==> src/rtl/prelu_backward.sv <==
// Two-stage streaming PReLU backward unit: dx = x<0 ? dy>>>alpha : dy, plus a per-frame sum of x*dy over negative x.
// Optional accumulator saturation with overflow reporting is enabled by defining PRELU_BWD_SAT_EN.
`timescale 1ns/1ps
module prelu_backward #(
    parameter int WIDTH       = 8,
    parameter int ALPHA_WIDTH = 8,
    parameter int FRAME_LEN   = 64,
    parameter int ACC_WIDTH   = 24
) (
    input  logic                   clk,
    input  logic                   reset,
    input  logic                   in_valid,
    output logic                   in_ready,
    input  logic [WIDTH-1:0]       x_in,
    input  logic [WIDTH-1:0]       dy_in,
    input  logic [ALPHA_WIDTH-1:0] alpha,
    output logic                   out_valid,
    input  logic                   out_ready,
    output logic [WIDTH-1:0]       dx_out,
    output logic                   acc_valid,
    output logic [ACC_WIDTH-1:0]   acc_out,
    output logic                   acc_ovf
);

    localparam int PW    = 2 * WIDTH;
    localparam int SH_W  = (WIDTH > 1) ? $clog2(WIDTH) : 1;
    localparam int CNT_W = $clog2(FRAME_LEN);

    logic                        s1_valid_q, s1_valid_d;
    logic        [WIDTH-1:0]     s1_x_q, s1_x_d;
    logic signed [WIDTH-1:0]     s1_dy_q, s1_dy_d;
    logic                        s1_neg_q, s1_neg_d;
    logic        [SH_W-1:0]      s1_shift_q, s1_shift_d;
    logic signed [PW-1:0]        s1_prod_q, s1_prod_d;
    logic                        out_valid_q, out_valid_d;
    logic        [WIDTH-1:0]     dx_q, dx_d;
    logic        [CNT_W-1:0]     cnt_q, cnt_d;
    logic signed [ACC_WIDTH-1:0] acc_q, acc_d;
    logic                        ovf_q, ovf_d;
    logic        [ACC_WIDTH-1:0] acc_out_q, acc_out_d;
    logic                        acc_ovf_q, acc_ovf_d;
    logic                        acc_valid_q, acc_valid_d;

    logic                        stall_s;
    logic signed [WIDTH-1:0]     dy_sh_s;
    logic signed [ACC_WIDTH-1:0] acc_next_s;
    logic                        ovf_next_s;

`ifdef PRELU_BWD_SAT_EN
    // Returns {clamped, sum}; the sum is pinned to the signed limits on overflow.
    function automatic logic [ACC_WIDTH:0] sat_add(input logic signed [ACC_WIDTH-1:0] a,
                                                   input logic signed [PW-1:0] b);
        logic signed [ACC_WIDTH:0] s;
        s = (ACC_WIDTH+1)'(a) + (ACC_WIDTH+1)'(b);
        if (s[ACC_WIDTH] != s[ACC_WIDTH-1]) begin
            if (s[ACC_WIDTH]) sat_add = {1'b1, 1'b1, {(ACC_WIDTH-1){1'b0}}};
            else              sat_add = {1'b1, 1'b0, {(ACC_WIDTH-1){1'b1}}};
        end else begin
            sat_add = {1'b0, s[ACC_WIDTH-1:0]};
        end
    endfunction
`endif

    assign stall_s   = out_valid_q && !out_ready;
    assign in_ready  = !stall_s && !reset;
    assign dy_sh_s   = s1_dy_q >>> s1_shift_q;
    assign out_valid = out_valid_q;
    assign dx_out    = dx_q;
    assign acc_valid = acc_valid_q;
    assign acc_out   = acc_out_q;
    assign acc_ovf   = acc_ovf_q;

    // Accumulator candidate for the element currently in S1.
    always_comb begin
        acc_next_s = acc_q;
        ovf_next_s = ovf_q;
        if (s1_neg_q) begin
`ifdef PRELU_BWD_SAT_EN
            {ovf_next_s, acc_next_s} = {ovf_q, {ACC_WIDTH{1'b0}}} | sat_add(acc_q, s1_prod_q);
`else
            acc_next_s = acc_q + ACC_WIDTH'(s1_prod_q);
            ovf_next_s = 1'b0;
`endif
        end else begin
            acc_next_s = acc_q;
        end
    end

    // Next-state for both pipeline stages, the frame counter and the frame report.
    always_comb begin
        s1_valid_d  = s1_valid_q;
        s1_x_d      = s1_x_q;
        s1_dy_d     = s1_dy_q;
        s1_neg_d    = s1_neg_q;
        s1_shift_d  = s1_shift_q;
        s1_prod_d   = s1_prod_q;
        out_valid_d = out_valid_q;
        dx_d        = dx_q;
        cnt_d       = cnt_q;
        acc_d       = acc_q;
        ovf_d       = ovf_q;
        acc_out_d   = acc_out_q;
        acc_ovf_d   = acc_ovf_q;
        acc_valid_d = 1'b0;
        if (!stall_s) begin
            s1_valid_d = in_valid;
            if (in_valid) begin
                s1_x_d    = x_in;
                s1_dy_d   = $signed(dy_in);
                s1_neg_d  = x_in[WIDTH-1];
                s1_prod_d = $signed(x_in) * $signed(dy_in);
                if (32'(alpha) >= 32'(WIDTH)) s1_shift_d = SH_W'(WIDTH - 1);
                else                          s1_shift_d = SH_W'(alpha);
            end else begin
                s1_x_d = s1_x_q;
            end
            out_valid_d = s1_valid_q;
            if (s1_valid_q) begin
                dx_d = s1_neg_q ? dy_sh_s : s1_dy_q;
                if (cnt_q == CNT_W'(FRAME_LEN - 1)) begin
                    acc_out_d   = acc_next_s;
                    acc_ovf_d   = ovf_next_s;
                    acc_valid_d = 1'b1;
                    acc_d       = '0;
                    ovf_d       = 1'b0;
                    cnt_d       = '0;
                end else begin
                    acc_d = acc_next_s;
                    ovf_d = ovf_next_s;
                    cnt_d = cnt_q + CNT_W'(1);
                end
            end else begin
                dx_d = dx_q;
            end
        end else begin
            acc_valid_d = 1'b0;
        end
    end

    // State registers.
    always_ff @(posedge clk or posedge reset) begin
        if (reset) begin
            s1_valid_q  <= 1'b0;
            s1_x_q      <= '0;
            s1_dy_q     <= '0;
            s1_neg_q    <= 1'b0;
            s1_shift_q  <= '0;
            s1_prod_q   <= '0;
            out_valid_q <= 1'b0;
            dx_q        <= '0;
            cnt_q       <= '0;
            acc_q       <= '0;
            ovf_q       <= 1'b0;
            acc_out_q   <= '0;
            acc_ovf_q   <= 1'b0;
            acc_valid_q <= 1'b0;
        end else begin
            s1_valid_q  <= s1_valid_d;
            s1_x_q      <= s1_x_d;
            s1_dy_q     <= s1_dy_d;
            s1_neg_q    <= s1_neg_d;
            s1_shift_q  <= s1_shift_d;
            s1_prod_q   <= s1_prod_d;
            out_valid_q <= out_valid_d;
            dx_q        <= dx_d;
            cnt_q       <= cnt_d;
            acc_q       <= acc_d;
            ovf_q       <= ovf_d;
            acc_out_q   <= acc_out_d;
            acc_ovf_q   <= acc_ovf_d;
            acc_valid_q <= acc_valid_d;
        end
    end

endmodule

==> config.mk <==
export PLATFORM = asap7
export DESIGN_NAME = prelu_backward
export DESIGN_NICKNAME = d
export VERILOG_FILES = /design/src/rtl/prelu_backward.sv
export SDC_FILE = /design/constraint.sdc
export NUM_CORES = 1
export LEC_CHECK = 0
export ABC_AREA = 1
export CORE_MARGIN = 1
export CORE_UTILIZATION = 65
export CORNER = WC
export DETAILED_ROUTE_END_ITERATION = 8
export DONT_BUFFER_PORTS = 1
export PLACE_DENSITY = 0.9
export SETUP_SLACK_MARGIN = 2.0
export SLEW_MARGIN = 10
export SYNTH_ARGS = -nofsm -noshare
export SYNTH_HDL_FRONTEND = slang
export SYNTH_SLANG_ARGS = --single-unit
==> constraint.sdc <==
# times in ps, capacitances in fF
create_clock -name clk -period 1075 [get_ports clk]
set_clock_uncertainty 20 [all_clocks]
set_input_delay 107.5 -clock clk [delete_from_list [all_inputs] [get_ports clk]]
set_output_delay 107.5 -clock clk [all_outputs]
set_load 10 [all_outputs]
Word level (Yosys, flattened, before mapping)
Index checks and enable logic that the tools add are counted.
{ "totals": {"romBits": 0, "out_inout_bits": 36, "wordCells": 38, "memories": 0, "input_bits": 28, "latchBits": 0, "reg_bits": 95, "mem_bits_rw": 0} }
{ "classes": {"n_eq_ne": 1, "bitwise_logic": 1, "reduce_logical": 8, "n_mux": 10, "n_addsub": 2, "shift": 1, "div": 0, "magnitude_cmp": 1, "n_mul": 1} }
{ "ops": {"columns": ["op", "count"], "rows": [
  ["$mux 24", 2],
  ["$add 24x16->24", 1],
  ["$mul 8x8->16", 1],
  ["$ge 8x4->1 const B", 1],
  ["$mux 8", 1],
  ["$sshr 8x3->8", 1],
  ["$add 6x1->6 const B", 1],
  ["$eq 6x6->1 const B", 1],
  ["$mux 6", 1],
  ["$mux 1", 5],
  ["$reduce_and 2->1", 2],
  ["$logic_not 1->1", 3],
  ["$mux 3", 1],
  ["$reduce_and 3->1", 1],
  ["$logic_and 1x1->1", 2],
  ["$not 1->1", 1]
]} }

Logic depth before layout (Yosys ltp)
Gate-level depths: netlist of run 1.
{ "depth": {"depth_word": 4, "mapped_depth": 24, "depth_no_buf": 22} }

Worst setup path after synthesis of run 1
Ideal clock, no wire load.
{ "synth_path": {"path_kind": "input -> register", "from": "in x_in[6]", "to": "reg s1_prod_q[13]", "n_path_buf": 2, "slack_ps": 94.4, "t_arrival_ps": 925.8, "setup_time_ps": 34.8, "required_time_ps": 1020.2, "stages": 20, "path_cell_list": "BUFx2 AND2x2 XOR2x2 AO32x1 BUFx2 FAx1 INVx1 FAx1 INVx1 FAx1 NOR2x1 INVx1 OA211x2 AOI21x1 NAND2x1 AO22x1 NAND2x1 AO21x1 XOR2x2 AO21x1"} }
{ "synth_between": {"elab_chain_len": 1} }
{ "synth_lines": {"columns": ["item", "line", "text"], "rows": [
  ["start: declaration", "14", "input logic [WIDTH-1:0] x_in,"],
  ["$mul 8x8->16", "111", "s1_prod_d = $signed(x_in) * $signed(dy_in);"],
  ["end signal: assignment", "163", "s1_prod_q <= s1_prod_d;"],
  ["end: declaration", "34", "logic signed [PW-1:0] s1_prod_q, s1_prod_d;"]
]} }
Every way passes these cells.
A chain may end at the register's enable or synchronous reset.

Final worst setup path of run 1
{ "layout_path": {"from": "in dy_in[7]", "to": "reg s1_prod_q[13]"} }
{ "layout_between": {"elab_chain_len": 1} }
{ "layout_lines": {"columns": ["item", "line", "text"], "rows": [
  ["start: declaration", "15", "input logic [WIDTH-1:0] dy_in,"],
  ["$mul 8x8->16", "111", null]
]} }
Every way passes these cells.

==> results of run 1 <==
==> synth_stat cells (5+ instances only) <==
cell	n	share of area, %
NAND2x1	55	4.0
XOR2x2	57	7.6
AOI21x1	42	4.1
AND3x1	6	0.44
OR3x1	5	0.36
OAI22x1	15	1.8
AO22x1	16	1.7
BUFx2	36	2.2
AND2x2	67	4.9
OAI21x1	34	3.3
OA21x2	27	2.3
OR2x2	7	0.51
NOR2x1	122	8.9
INVx1	177	6.4
XNOR2x2	18	2.4
AO21x1	96	7.0
DFFASRHQNx1	95	30
FAx1	49	8.3
==> cells by family after synthesis <==
family | synth area share [%]
xor+xnor | 10.0
compound gates | 21.4
buf+inv | 9.34
other cells | 0.0364
simple gates | 20.7
fa+ha+maj | 8.65
flops | 30.0
==> state kept, by name, summed over array words and instances, names as in the netlist <==
signal	flops
cnt_q	6
ovf_q	1
acc_q	24
dx_out	8
s1_neg_q	1
out_valid	1
s1_valid_q	1
acc_ovf	1
s1_dy_q	8
acc_valid	1
s1_shift_q	3
s1_prod_q	16
acc_out	24
==> worst max-delay path, cell delays in order <==
cell and delay (ps):
INVx2 29, NOR2x1 35, FAx1 65, INVx1 27, FAx1 65, INVx1 28
FAx1 63, INVx1 27, FAx1 135, NOR2x1 43, INVx1 18, OA211x2 58
AOI21x1 28, NAND2x1 26, AO22x1 52, NAND2x1 19, AO21x1 36, XOR2x2 36
AO21x1 26
==> worst min-delay path by stage <==
stage,start,end,cells after the start
detailed placement,dx_out[1]$_DFFE_PP0P_,dx_out[1]$_DFFE_PP0P_,1
CTS,x_in[7],s1_neg_q$_DFFE_PP0P_,2
global route,dy_in[7],s1_dy_q[7]$_DFFE_PP0P_,2
finish,dy_in[7],s1_dy_q[7]$_DFFE_PP0P_,2
global placement,dx_out[0]$_DFFE_PP0P_,dx_out[0]$_DFFE_PP0P_,1
floorplan,dx_out[0]$_DFFE_PP0P_,dx_out[0]$_DFFE_PP0P_,1
==> per-layer routing <==
metal,GRT usage (%),routed length [µm],vias up
M7,0,0,-
M6,0,0,0
M5,2.03,46,0
M4,2.51,226,38
M3,21.9,1040,472
M2,24.3,675,4331
M1,-,-,2941
==> metrics by stage <==
step	cell area (µm²)	total power [µW]	hold slack, ps	std cells	setup WS (ps)
floorplan	124	552	59.6	1052	94.4
global placement	125	574	63.1	1118	111
detailed placement	125	581	63.6	1118	90.1
CTS	127	630	13.1	1146	191
global route	127	655	7.68	1146	146
finish	127	629	13.2	1146	193
==> final cells by class <==
type                            instances  area (µm²)
Inverter                              179        7.96
Fill cell                             922        55.5
Multi-Input combinational cell        641        72.9
Timing Repair Buffer                   20        1.47
Tap cell                              100        2.92
Sequential cell                        95        36.0
Clock inverter                          3       0.481
Clock buffer                           13        1.55
Tie cell                               95        4.16
==> repair_timing <==
action / CTS / global route
hold buffers: 12 / 0
endpoints found under the hold margin: 30 / 0
setup buffers: 0 / 0
==> where the power goes <==
group	internal [µW]	switching (µW)
clock network	21.7	27.2
registers	122	33.8
logic	191	232
==> flow_metrics.env, run 1 <==
export IMPL_r2r_end="acc_out[20]$_DFFE_PP0P_"
export IMPL_finalMaxSlewViolations=0
export IMPL_cts_root_buffer="BUFx4"
export IMPL_rows=50
export IMPL_vias_per_cell=6.79
export IMPL_drt_first_pass_iters=4
export IMPL_crit_type="input port to flip-flop"
export IMPL_vias=7782
export IMPL_post_cts_resized=0
export IMPL_port_buffers=0
export IMPL_ys_seq_area_share_pct=30.0
export IMPL_crit_start="dy_in[7]"
export IMPL_wl_per_cell_um=1.73
export IMPL_overflow=0
export IMPL_netlist_area_um2=120
export IMPL_grt_pass1_wl_um=3400
export IMPL_mostFrequentLayoutCells="175 x INVx1, 122 x NOR2x1, 96 x AO21x1"
export IMPL_drt_iter0_drc=222
export IMPL_grt_usage_pct=10.4
export IMPL_netlist_instances=958
export IMPL_cp_endpoint="s1_prod_q[13]$_DFFE_PP0P_"
export IMPL_endpoint_kind="flip-flop"
export IMPL_slew_headroom_pct=24.8
export IMPL_ant_nets=0
export IMPL_design_die_area_um2=243
export IMPL_required_ps=1119
export IMPL_rrSetupSlack_ps=387
export IMPL_coreArea_um2=183
export IMPL_syn_area_per_cell_um2=0.125
export IMPL_max_cap_violations=0
export IMPL_antenna_cells=0
export IMPL_rsz0062_at_grt="false"
export IMPL_path_clk_slew_ps=45
export IMPL_io_pins=64
export IMPL_worstPathArrival_ps=926
export IMPL_cts_tree="built"
export IMPL_grt_max_degree=55
export IMPL_grt_pass1_vias=7440
export IMPL_critPathLaunchType="input port"
export IMPL_async_flop_share_pct=100
export IMPL_die_w_um=15.6
export IMPL_outcome="complete, no violations"
export IMPL_fin_setup_tns_ps=0
export IMPL_synth_ff_type="DFFASRHQNx1"
export IMPL_hold_viol_final=0
export IMPL_drt_wl_total_um=1990
export IMPL_min_period_ps=882
export IMPL_syn_to_final_growth_pct=6.04
export IMPL_cts_sinks=95
export IMPL_fp_dieH_um=15.6
export IMPL_gp_congestion=0.573
export IMPL_period_share_pct=82.0
export IMPL_yosys_warnings=1
export IMPL_final_common_cell="INVx1"
export IMPL_route_detailed_drc=0
export IMPL_setup_violations_final=0
export IMPL_vdd_drop_max_v=0.00166
export IMPL_clockBufferDepth=2
export IMPL_power_density_nw_per_um2=4930
export IMPL_utilization_pct=69.7
export IMPL_yosysUniqueCellTypes=38
export IMPL_holdCritPathClass="input port to flip-flop"
export IMPL_p_leak_uw=1.10
export IMPL_tightest_slew_ps=241
export IMPL_crit_fanout=8
export IMPL_initial_core_util_pct=65.7
export IMPL_clk_latency_ps=97
export IMPL_fmax_ghz=1.13
export IMPL_numCtsBuffers=9
export IMPL_nets=1118
export IMPL_rr_worst_depth=15
export IMPL_drive_gt1_share_pct=21.7
export IMPL_timing_rr_start="acc_q[1]$_DFFE_PP0P_"
export IMPL_hpwl_um=1610
export IMPL_ys_seq_elements=95
export IMPL_htreeDepth=3
No activity file was read; power rests on OpenSTA's default activity.
==> inputs of run 2 (changes only) <==
--- a/config.mk
+++ b/config.mk
@@ -5,7 +5,7 @@
 export SDC_FILE = /design/constraint.sdc
 export NUM_CORES = 1
 export LEC_CHECK = 0
-export ABC_AREA = 1
+export ABC_AREA = 0
 export CORE_MARGIN = 1
 export CORE_UTILIZATION = 65
 export CORNER = WC
==> constraint.sdc (replaced) <==
# times in ps, capacitances in fF
create_clock -name clk -period 860 [get_ports clk]
set_clock_uncertainty 20 [all_clocks]
set_input_delay 86 -clock clk [delete_from_list [all_inputs] [get_ports clk]]
set_output_delay 86 -clock clk [all_outputs]
set_load 10 [all_outputs]
==> run 2 against run 1 <==
  * Clock-buffer cell count fell by 4
  * Cell count fell by 0.61%
  * Sequential power rose by 28%
  * Setup slack got worse by 240 ps
  * Global-route usage rose by 0.34 points
  * Critical path type unchanged
  * Core utilization rose by 3.3 points
  * Hold slack got worse by 4.6 ps
  * Power rose by 27%
  * Critical endpoint is now s1_prod_q[15]$_DFFE_PP0P_
  * Clock power rose by 14%
  * Largest power group unchanged
  * The flow now finishes with violations (setup timing)
  * Die area fell by 1.4%
  * Synthesized cell count fell by 5.8%
==> flow_metrics.env, run 2 <==
export IMPL_outcome="complete, but fails checks"
export IMPL_violations="setup timing"
export IMPL_ys_seq_area_share_pct=30.4
export IMPL_drt_wl_total_um=2110
export IMPL_drive_gt1_share_pct=39.3
export IMPL_power_density_nw_per_um2=6170
export IMPL_slew_headroom_pct=13.1
export IMPL_async_flop_share_pct=100
export IMPL_wl_per_cell_um=1.85
export IMPL_crit_fanout=12
export IMPL_utilization_pct=73.0
export IMPL_synth_adder_area_share_pct=12.1
export IMPL_coreArea_um2=178
export IMPL_tightest_slew_ps=278
export IMPL_cts_root_buffer="BUFx4"
export IMPL_yosys_warnings=1
export IMPL_netlist_area_leader_share_pct=30.4
export IMPL_dp_slack_ps=-131
export IMPL_required_ps=930
export IMPL_synth_most_common_cell="INVx1"
export IMPL_netlist_top_cells_area="DFFASRHQNx1 30%, FAx1 8.5%, XNOR2x2 7.3%, AND2x2 6.7%, NAND2x1 5.0%"
export IMPL_synth_comb_area_leader="simple AND/OR/NAND/NOR gates"
export IMPL_syn_area_per_cell_um2=0.131
export IMPL_fp_dieH_um=15.5
export IMPL_htreeDepth=3
export IMPL_vdd_drop_max_v=0.00239
export IMPL_holdCritPathClass="input port to async pin"
export IMPL_overflow=0
export IMPL_p_leak_uw=1.20
export IMPL_grt_pass1_wl_um=3470
export IMPL_crit_type="input port to flip-flop"
export IMPL_regArea_um2=36.0
export IMPL_cts_sinks=95
export IMPL_vias_per_cell=7.14
export IMPL_mostFrequentLayoutCells="130 x INVx1, 95 x DFFASRHQNx1, 95 x TIEHIx1"
export IMPL_p_sw_share_pct=43.2
export IMPL_final_common_cell="INVx1"
export IMPL_route_detailed_drc=0
export IMPL_die_w_um=15.5
export IMPL_path_clk_slew_ps=45
export IMPL_vias=8133
export IMPL_endpoint_kind="flip-flop"
export IMPL_grt_max_degree=68
export IMPL_io_pins=64
export IMPL_multi_input_area_um2=72.8
export IMPL_fmax_ghz=1.10
export IMPL_rows=49
export IMPL_yosysUniqueCellTypes=39
export IMPL_min_period_ps=907
export IMPL_critPathLaunchType="input port"
export IMPL_design_die_area_um2=240
export IMPL_dpl_instance_area_um2=124
export IMPL_cts_tree="built"
export IMPL_seqPwrFrac_pct=25.0
export IMPL_grt_pass1_vias=7455
export IMPL_initial_core_util_pct=66.5
export IMPL_p_int_uw=454
export IMPL_synth_ff_type="DFFASRHQNx1"
export IMPL_synthSimpleGateAreaFrac_pct=20.1
export IMPL_grt_usage_pct=10.7
export IMPL_drt_iter0_drc=209
export IMPL_finalMaxSlewViolations=0
export IMPL_antenna_cells=0
export IMPL_p_total_uw=801
export IMPL_syn_to_final_growth_pct=9.75
export IMPL_max_cap_violations=0
export IMPL_comb_power_share_pct=68.0
export IMPL_yosysTopAreaCell="DFFASRHQNx1"
export IMPL_nFillCells=782
export IMPL_synth_xor_xnor_area_share_pct=12.3
export IMPL_hold_viol_final=0
export IMPL_design_area_um2=130
export IMPL_worstPathArrival_ps=977
export IMPL_rsz0062_at_grt="true"
export IMPL_nets=1113
export IMPL_setup_violations_final=3
export IMPL_ys_seq_elements=95
export IMPL_numCtsBuffers=9
export IMPL_clk_latency_ps=98
export IMPL_synth_common_cells="132 x INVx1, 95 x DFFASRHQNx1, 91 x AND2x2, 67 x NAND2x1, 60 x AO21x1"
export IMPL_ant_nets=0
export IMPL_clock_power_share_pct=7.0
export IMPL_clockBufferDepth=2
export IMPL_hpwl_um=1570
export IMPL_worst_slack_ps=-47.0
export IMPL_netlist_area_um2=118
export IMPL_netSwitchingPower_uw=346
export IMPL_period_share_pct=105
export IMPL_gp_congestion=0.561
export IMPL_synth_compound_area_share_pct=16.8
export IMPL_drt_first_pass_iters=4
export IMPL_port_buffers=0
export IMPL_netlist_instances=902
run 2: cells by family after synthesis:
logic type | after synthesis
AO/OA/AOI/OAI | 182
AND/OR/NAND/NOR | 267
XOR/XNOR | 90
buffers and inverters | 185
adder cells (fa/ha/maj) | 82
flip-flops | 95
other | 1
run 2: final timing paths:
check                                         start                         to  slack [ps]  cells past startpoint
setup / recovery                           dy_in[2]  s1_prod_q[15]$_DFFE_PP0P_         -47                     20
hold / removal                                reset     s1_dy_q[6]$_DFFE_PP0P_           9                      2
setup reg to reg           s1_prod_q[0]$_DFFE_PP0P_    acc_out[22]$_DFFE_PP0P_          25                     15
hold reg to reg               dx_out[5]$_DFFE_PP0P_      dx_out[5]$_DFFE_PP0P_          63                      1
max in group asynchronous                     reset   s1_prod_q[5]$_DFFE_PP0P_         576                      3
min in group clk                           in_valid   s1_prod_q[0]$_DFFE_PP0P_          13                      2
run 2: worst max-delay path: stages:
cell and delay, ps:
AND2x2 31, FAx1 33, INVx1 30, FAx1 74, BUFx3 42, XOR2x2 44
FAx1 88, INVx1 27, FAx1 40, INVx1 37, FAx1 41, MAJx2 49
MAJx2 45, MAJx2 44, MAJx2 46, MAJx2 45, MAJx2 46, MAJx2 43
OA211x2 48, AO21x1 34
run 2: repair_timing:
item | 4_1_cts | 5_1_grt
pin swaps | 15 | 12
setup buffers | 18 | 6
hold buffers | 21 | 0
endpoints found under the setup margin | 3 | 4
resized for setup | 1 | 5
hold endpoints to repair | 84 | 0
run 2: metrics by stage:
stage	hold slack [ps]	setup TNS [ps]	std cells
finish	8.55	-111	1139
global route	7.10	-151	1139
CTS	8.42	-26.1	1135
detailed placement	64.3	-482	1080
global placement	63.1	-414	1080
floorplan	59.1	-615	996
run 2: final cells by class:
type	count	share of cell area (%)
clock buffers	9	0.708
clock inverters	7	0.842
inverters	133	4.54
multi-input cells	621	56.1
flip-flops and latches	95	27.7
well taps	98	2.20
tie cells	95	3.20
repair buffers	81	4.66
run 2: routing by layer:
metal,GRT usage [%],vias up,wire [µm]
M2,24.4,4595,703
M5,1.97,0,37
M3,23.5,562,1140
M6,0,0,0
M7,0,-,0
M1,-,2940,-
M4,2.22,36,222
run 2: power groups by stage:
stage	clock (µW)	sequential [µW]	combinational, µW
final	56.1	200	545
after floorplan	0	190	497
after global routing	59.4	203	566
after CTS	56.2	199	540
after detailed placement	0	202	530
after global placement	0	201	522
==> inputs of run 3 (changes only) <==
--- a/config.mk
+++ b/config.mk
@@ -6,12 +6,15 @@
 export NUM_CORES = 1
 export LEC_CHECK = 0
 export ABC_AREA = 0
+export CAP_MARGIN = 20
+export CELL_PAD_IN_SITES_DETAIL_PLACEMENT = 1
+export CELL_PAD_IN_SITES_GLOBAL_PLACEMENT = 1
 export CORE_MARGIN = 1
-export CORE_UTILIZATION = 65
+export CORE_UTILIZATION = 52
 export CORNER = WC
 export DETAILED_ROUTE_END_ITERATION = 8
 export DONT_BUFFER_PORTS = 1
-export PLACE_DENSITY = 0.9
+export PLACE_DENSITY = 0.89
 export SETUP_SLACK_MARGIN = 2.0
 export SLEW_MARGIN = 10
 export SYNTH_ARGS = -nofsm -noshare
==> constraint.sdc (replaced) <==
# times in ps, capacitances in fF
create_clock -name clk -period 860 [get_ports clk]
set_clock_uncertainty 20 [all_clocks]
set_input_delay 86 -clock clk [delete_from_list [all_inputs] [get_ports clk]]
set_output_delay 86 -clock clk [all_outputs]
set_load 0.5 [all_outputs]
==> run 3 against run 2 <==
  * The run still ends with setup timing unresolved
  * Hold slack got worse by 0.75 ps
  * Cell area fell by 0.13%
  * Setup slack better by 2.7 ps
  * Global-route usage decreased by 0.47 points
  * Register-to-register slack better by 5 ps
  * Flip-flop and latch count unchanged
  * Sequential share of layout area about the same
  * Wire length grew 17%
==> flow_metrics.env, run 3 (synthesis results as in run 2) <==
export IMPL_outcome="complete, but fails checks"
export IMPL_cts_sinks=95
export IMPL_clk_latency_ps=98
export IMPL_power_density_nw_per_um2=5850
export IMPL_drt_iter0_drc=147
export IMPL_seqPwrFrac_pct=26.5
export IMPL_drive_gt1_share_pct=38.9
export IMPL_grt_usage_pct=10.3
export IMPL_critPathLaunchType="input port"
export IMPL_design_area_um2=130
export IMPL_wl_per_cell_um=2.16
export IMPL_p_int_uw=463
export IMPL_coreArea_um2=223
export IMPL_utilization_pct=58.1
export IMPL_vias=8082
export IMPL_holdWs_ps=7.80
export IMPL_p_leak_uw=1.20
export IMPL_syn_to_final_growth_pct=9.60
export IMPL_setup_violations_final=4
export IMPL_worstPathArrival_ps=973
export IMPL_comb_power_share_pct=65.2
export IMPL_route_detailed_drc=0
export IMPL_p_sw_share_pct=38.8
export IMPL_dpl_instance_area_um2=125
export IMPL_grt_pass1_vias=7769
export IMPL_fp_dieH_um=17.1
export IMPL_io_pins=64
export IMPL_rows=55
export IMPL_numCtsBuffers=9
export IMPL_endpoint_kind="flip-flop"
export IMPL_mostFrequentLayoutCells="130 x INVx1, 95 x DFFASRHQNx1, 95 x TIEHIx1"
export IMPL_clock_power_share_pct=8.3
export IMPL_fmax_ghz=1.11
export IMPL_grt_max_degree=35
export IMPL_vdd_drop_max_v=0.00215
export IMPL_die_w_um=17.1
export IMPL_initial_core_util_pct=53.1
export IMPL_slew_headroom_pct=39.3
export IMPL_period_share_pct=105
export IMPL_htreeDepth=3
export IMPL_netSwitchingPower_uw=294
export IMPL_tightest_slew_ps=194
export IMPL_worst_slack_ps=-44.3
export IMPL_vias_per_cell=7.06
export IMPL_ant_nets=0
export IMPL_path_clk_slew_ps=43
export IMPL_crit_fanout=12
export IMPL_cts_tree="built"
export IMPL_port_buffers=0
export IMPL_grt_pass1_wl_um=3870
export IMPL_drt_wl_total_um=2470
export IMPL_hpwl_um=1830
export IMPL_antenna_cells=0
export IMPL_design_die_area_um2=292
export IMPL_overflow=0
export IMPL_nets=1107
export IMPL_rsz0062_at_grt="true"
export IMPL_gp_congestion=0.569
export IMPL_cts_root_buffer="BUFx4"
export IMPL_max_cap_violations=0
export IMPL_drt_first_pass_iters=4
export IMPL_hold_viol_final=0
export IMPL_holdCritPathClass="input port to flip-flop"
export IMPL_crit_type="input port to flip-flop"
export IMPL_clockBufferDepth=2
export IMPL_violations="setup timing"
export IMPL_finalMaxSlewViolations=0
export IMPL_min_period_ps=904
export IMPL_required_ps=928
export IMPL_final_common_cell="INVx1"
==> run 3: cell types whose count changed in the layout (fill, tap and decap cells not counted), sizes merged <==
| cell | before | now |
|---|---|---|
| BUF | 90 | 88 |
| INV | 138 | 136 |
| CKINVDC | 2 | 0 |
==> run 3: worst paths after layout <==
check                                           from                         to  slack (ps)  cells after the start
max in group asynchronous                      reset     acc_out[4]$_DFFE_PP0P_         659                      4
worst min-delay path                         x_in[7]       s1_neg_q$_DFFE_PP0P_           8                      3
worst max register to register  acc_q[0]$_DFFE_PP0P_    acc_out[22]$_DFFE_PP0P_          30                     15
worst min register to register   acc_ovf$_DFFE_PP0P_        acc_ovf$_DFFE_PP0P_          62                      1
worst max-delay path                        dy_in[2]  s1_prod_q[15]$_DFFE_PP0P_         -44                     18
min in group asynchronous                      reset      dx_out[7]$_DFFE_PP0P_          12                      3
==> run 3: through the flow <==
stage	cells	setup WS, ps	TNS [ps]	power [µW]
after floorplan	996	-176	-615	629
after global placement	1099	-124	-462	673
after detailed placement	1099	-138	-560	684
after CTS	1141	-17.0	-44.8	749
after global routing	1145	-70.3	-248	788
final	1145	-44.3	-147	759
==> run 3: metal layers <==
layer | vias up | wire (µm) | GRT usage (%)
M7 | - | 0 | 0
M6 | 0 | 0 | 0
M5 | 2 | 55 | 2.16
M4 | 57 | 186 | 1.84
M3 | 375 | 1360 | 23.0
M2 | 4722 | 871 | 22.7
M1 | 2926 | - | -
==> run 3: cell type report <==
type                            count  area (µm²)
Clock buffer                       13        1.57
Inverter                          133        5.89
Sequential cell                    95        36.0
Clock inverter                      3       0.277
Fill cell                        1651        93.3
Timing Repair Buffer               75        5.69
Tie cell                           95        4.16
Tap cell                          110        3.21
Multi-Input combinational cell    621        72.8
==> run 3: timing repair <==
action / 4_1_cts / 5_1_grt
gates cloned: 0 / 0
setup buffers: 4 / 4
hold endpoints to repair: 54 / 0
resized for setup: 4 / 4
pin swaps: 10 / 15
hold buffers: 22 / 0
endpoints found under the setup margin: 3 / 4
==> run 3: power by group through the flow <==
stage | Sequential [µW] | Combinational, µW | Clock (µW)
2_1_floorplan | 190 | 440 | 0
3_3_place_gp | 202 | 471 | 0
3_5_place_dp | 204 | 480 | 0
4_1_cts | 201 | 485 | 63.0
5_1_grt | 205 | 517 | 65.7
6_report | 201 | 495 | 62.7
==> run 3: critical path, stage by stage <==
cell,delay (ps)
AND2x2,31
FAx1,65
INVx1,33
FAx1,73
INVx1,31
FAx1,67
INVx1,30
FAx1,106
BUFx3,42
MAJx2,45
MAJx2,47
MAJx2,46
MAJx2,47
MAJx2,46
MAJx2,47
MAJx2,43
OA211x2,48
AO21x1,34
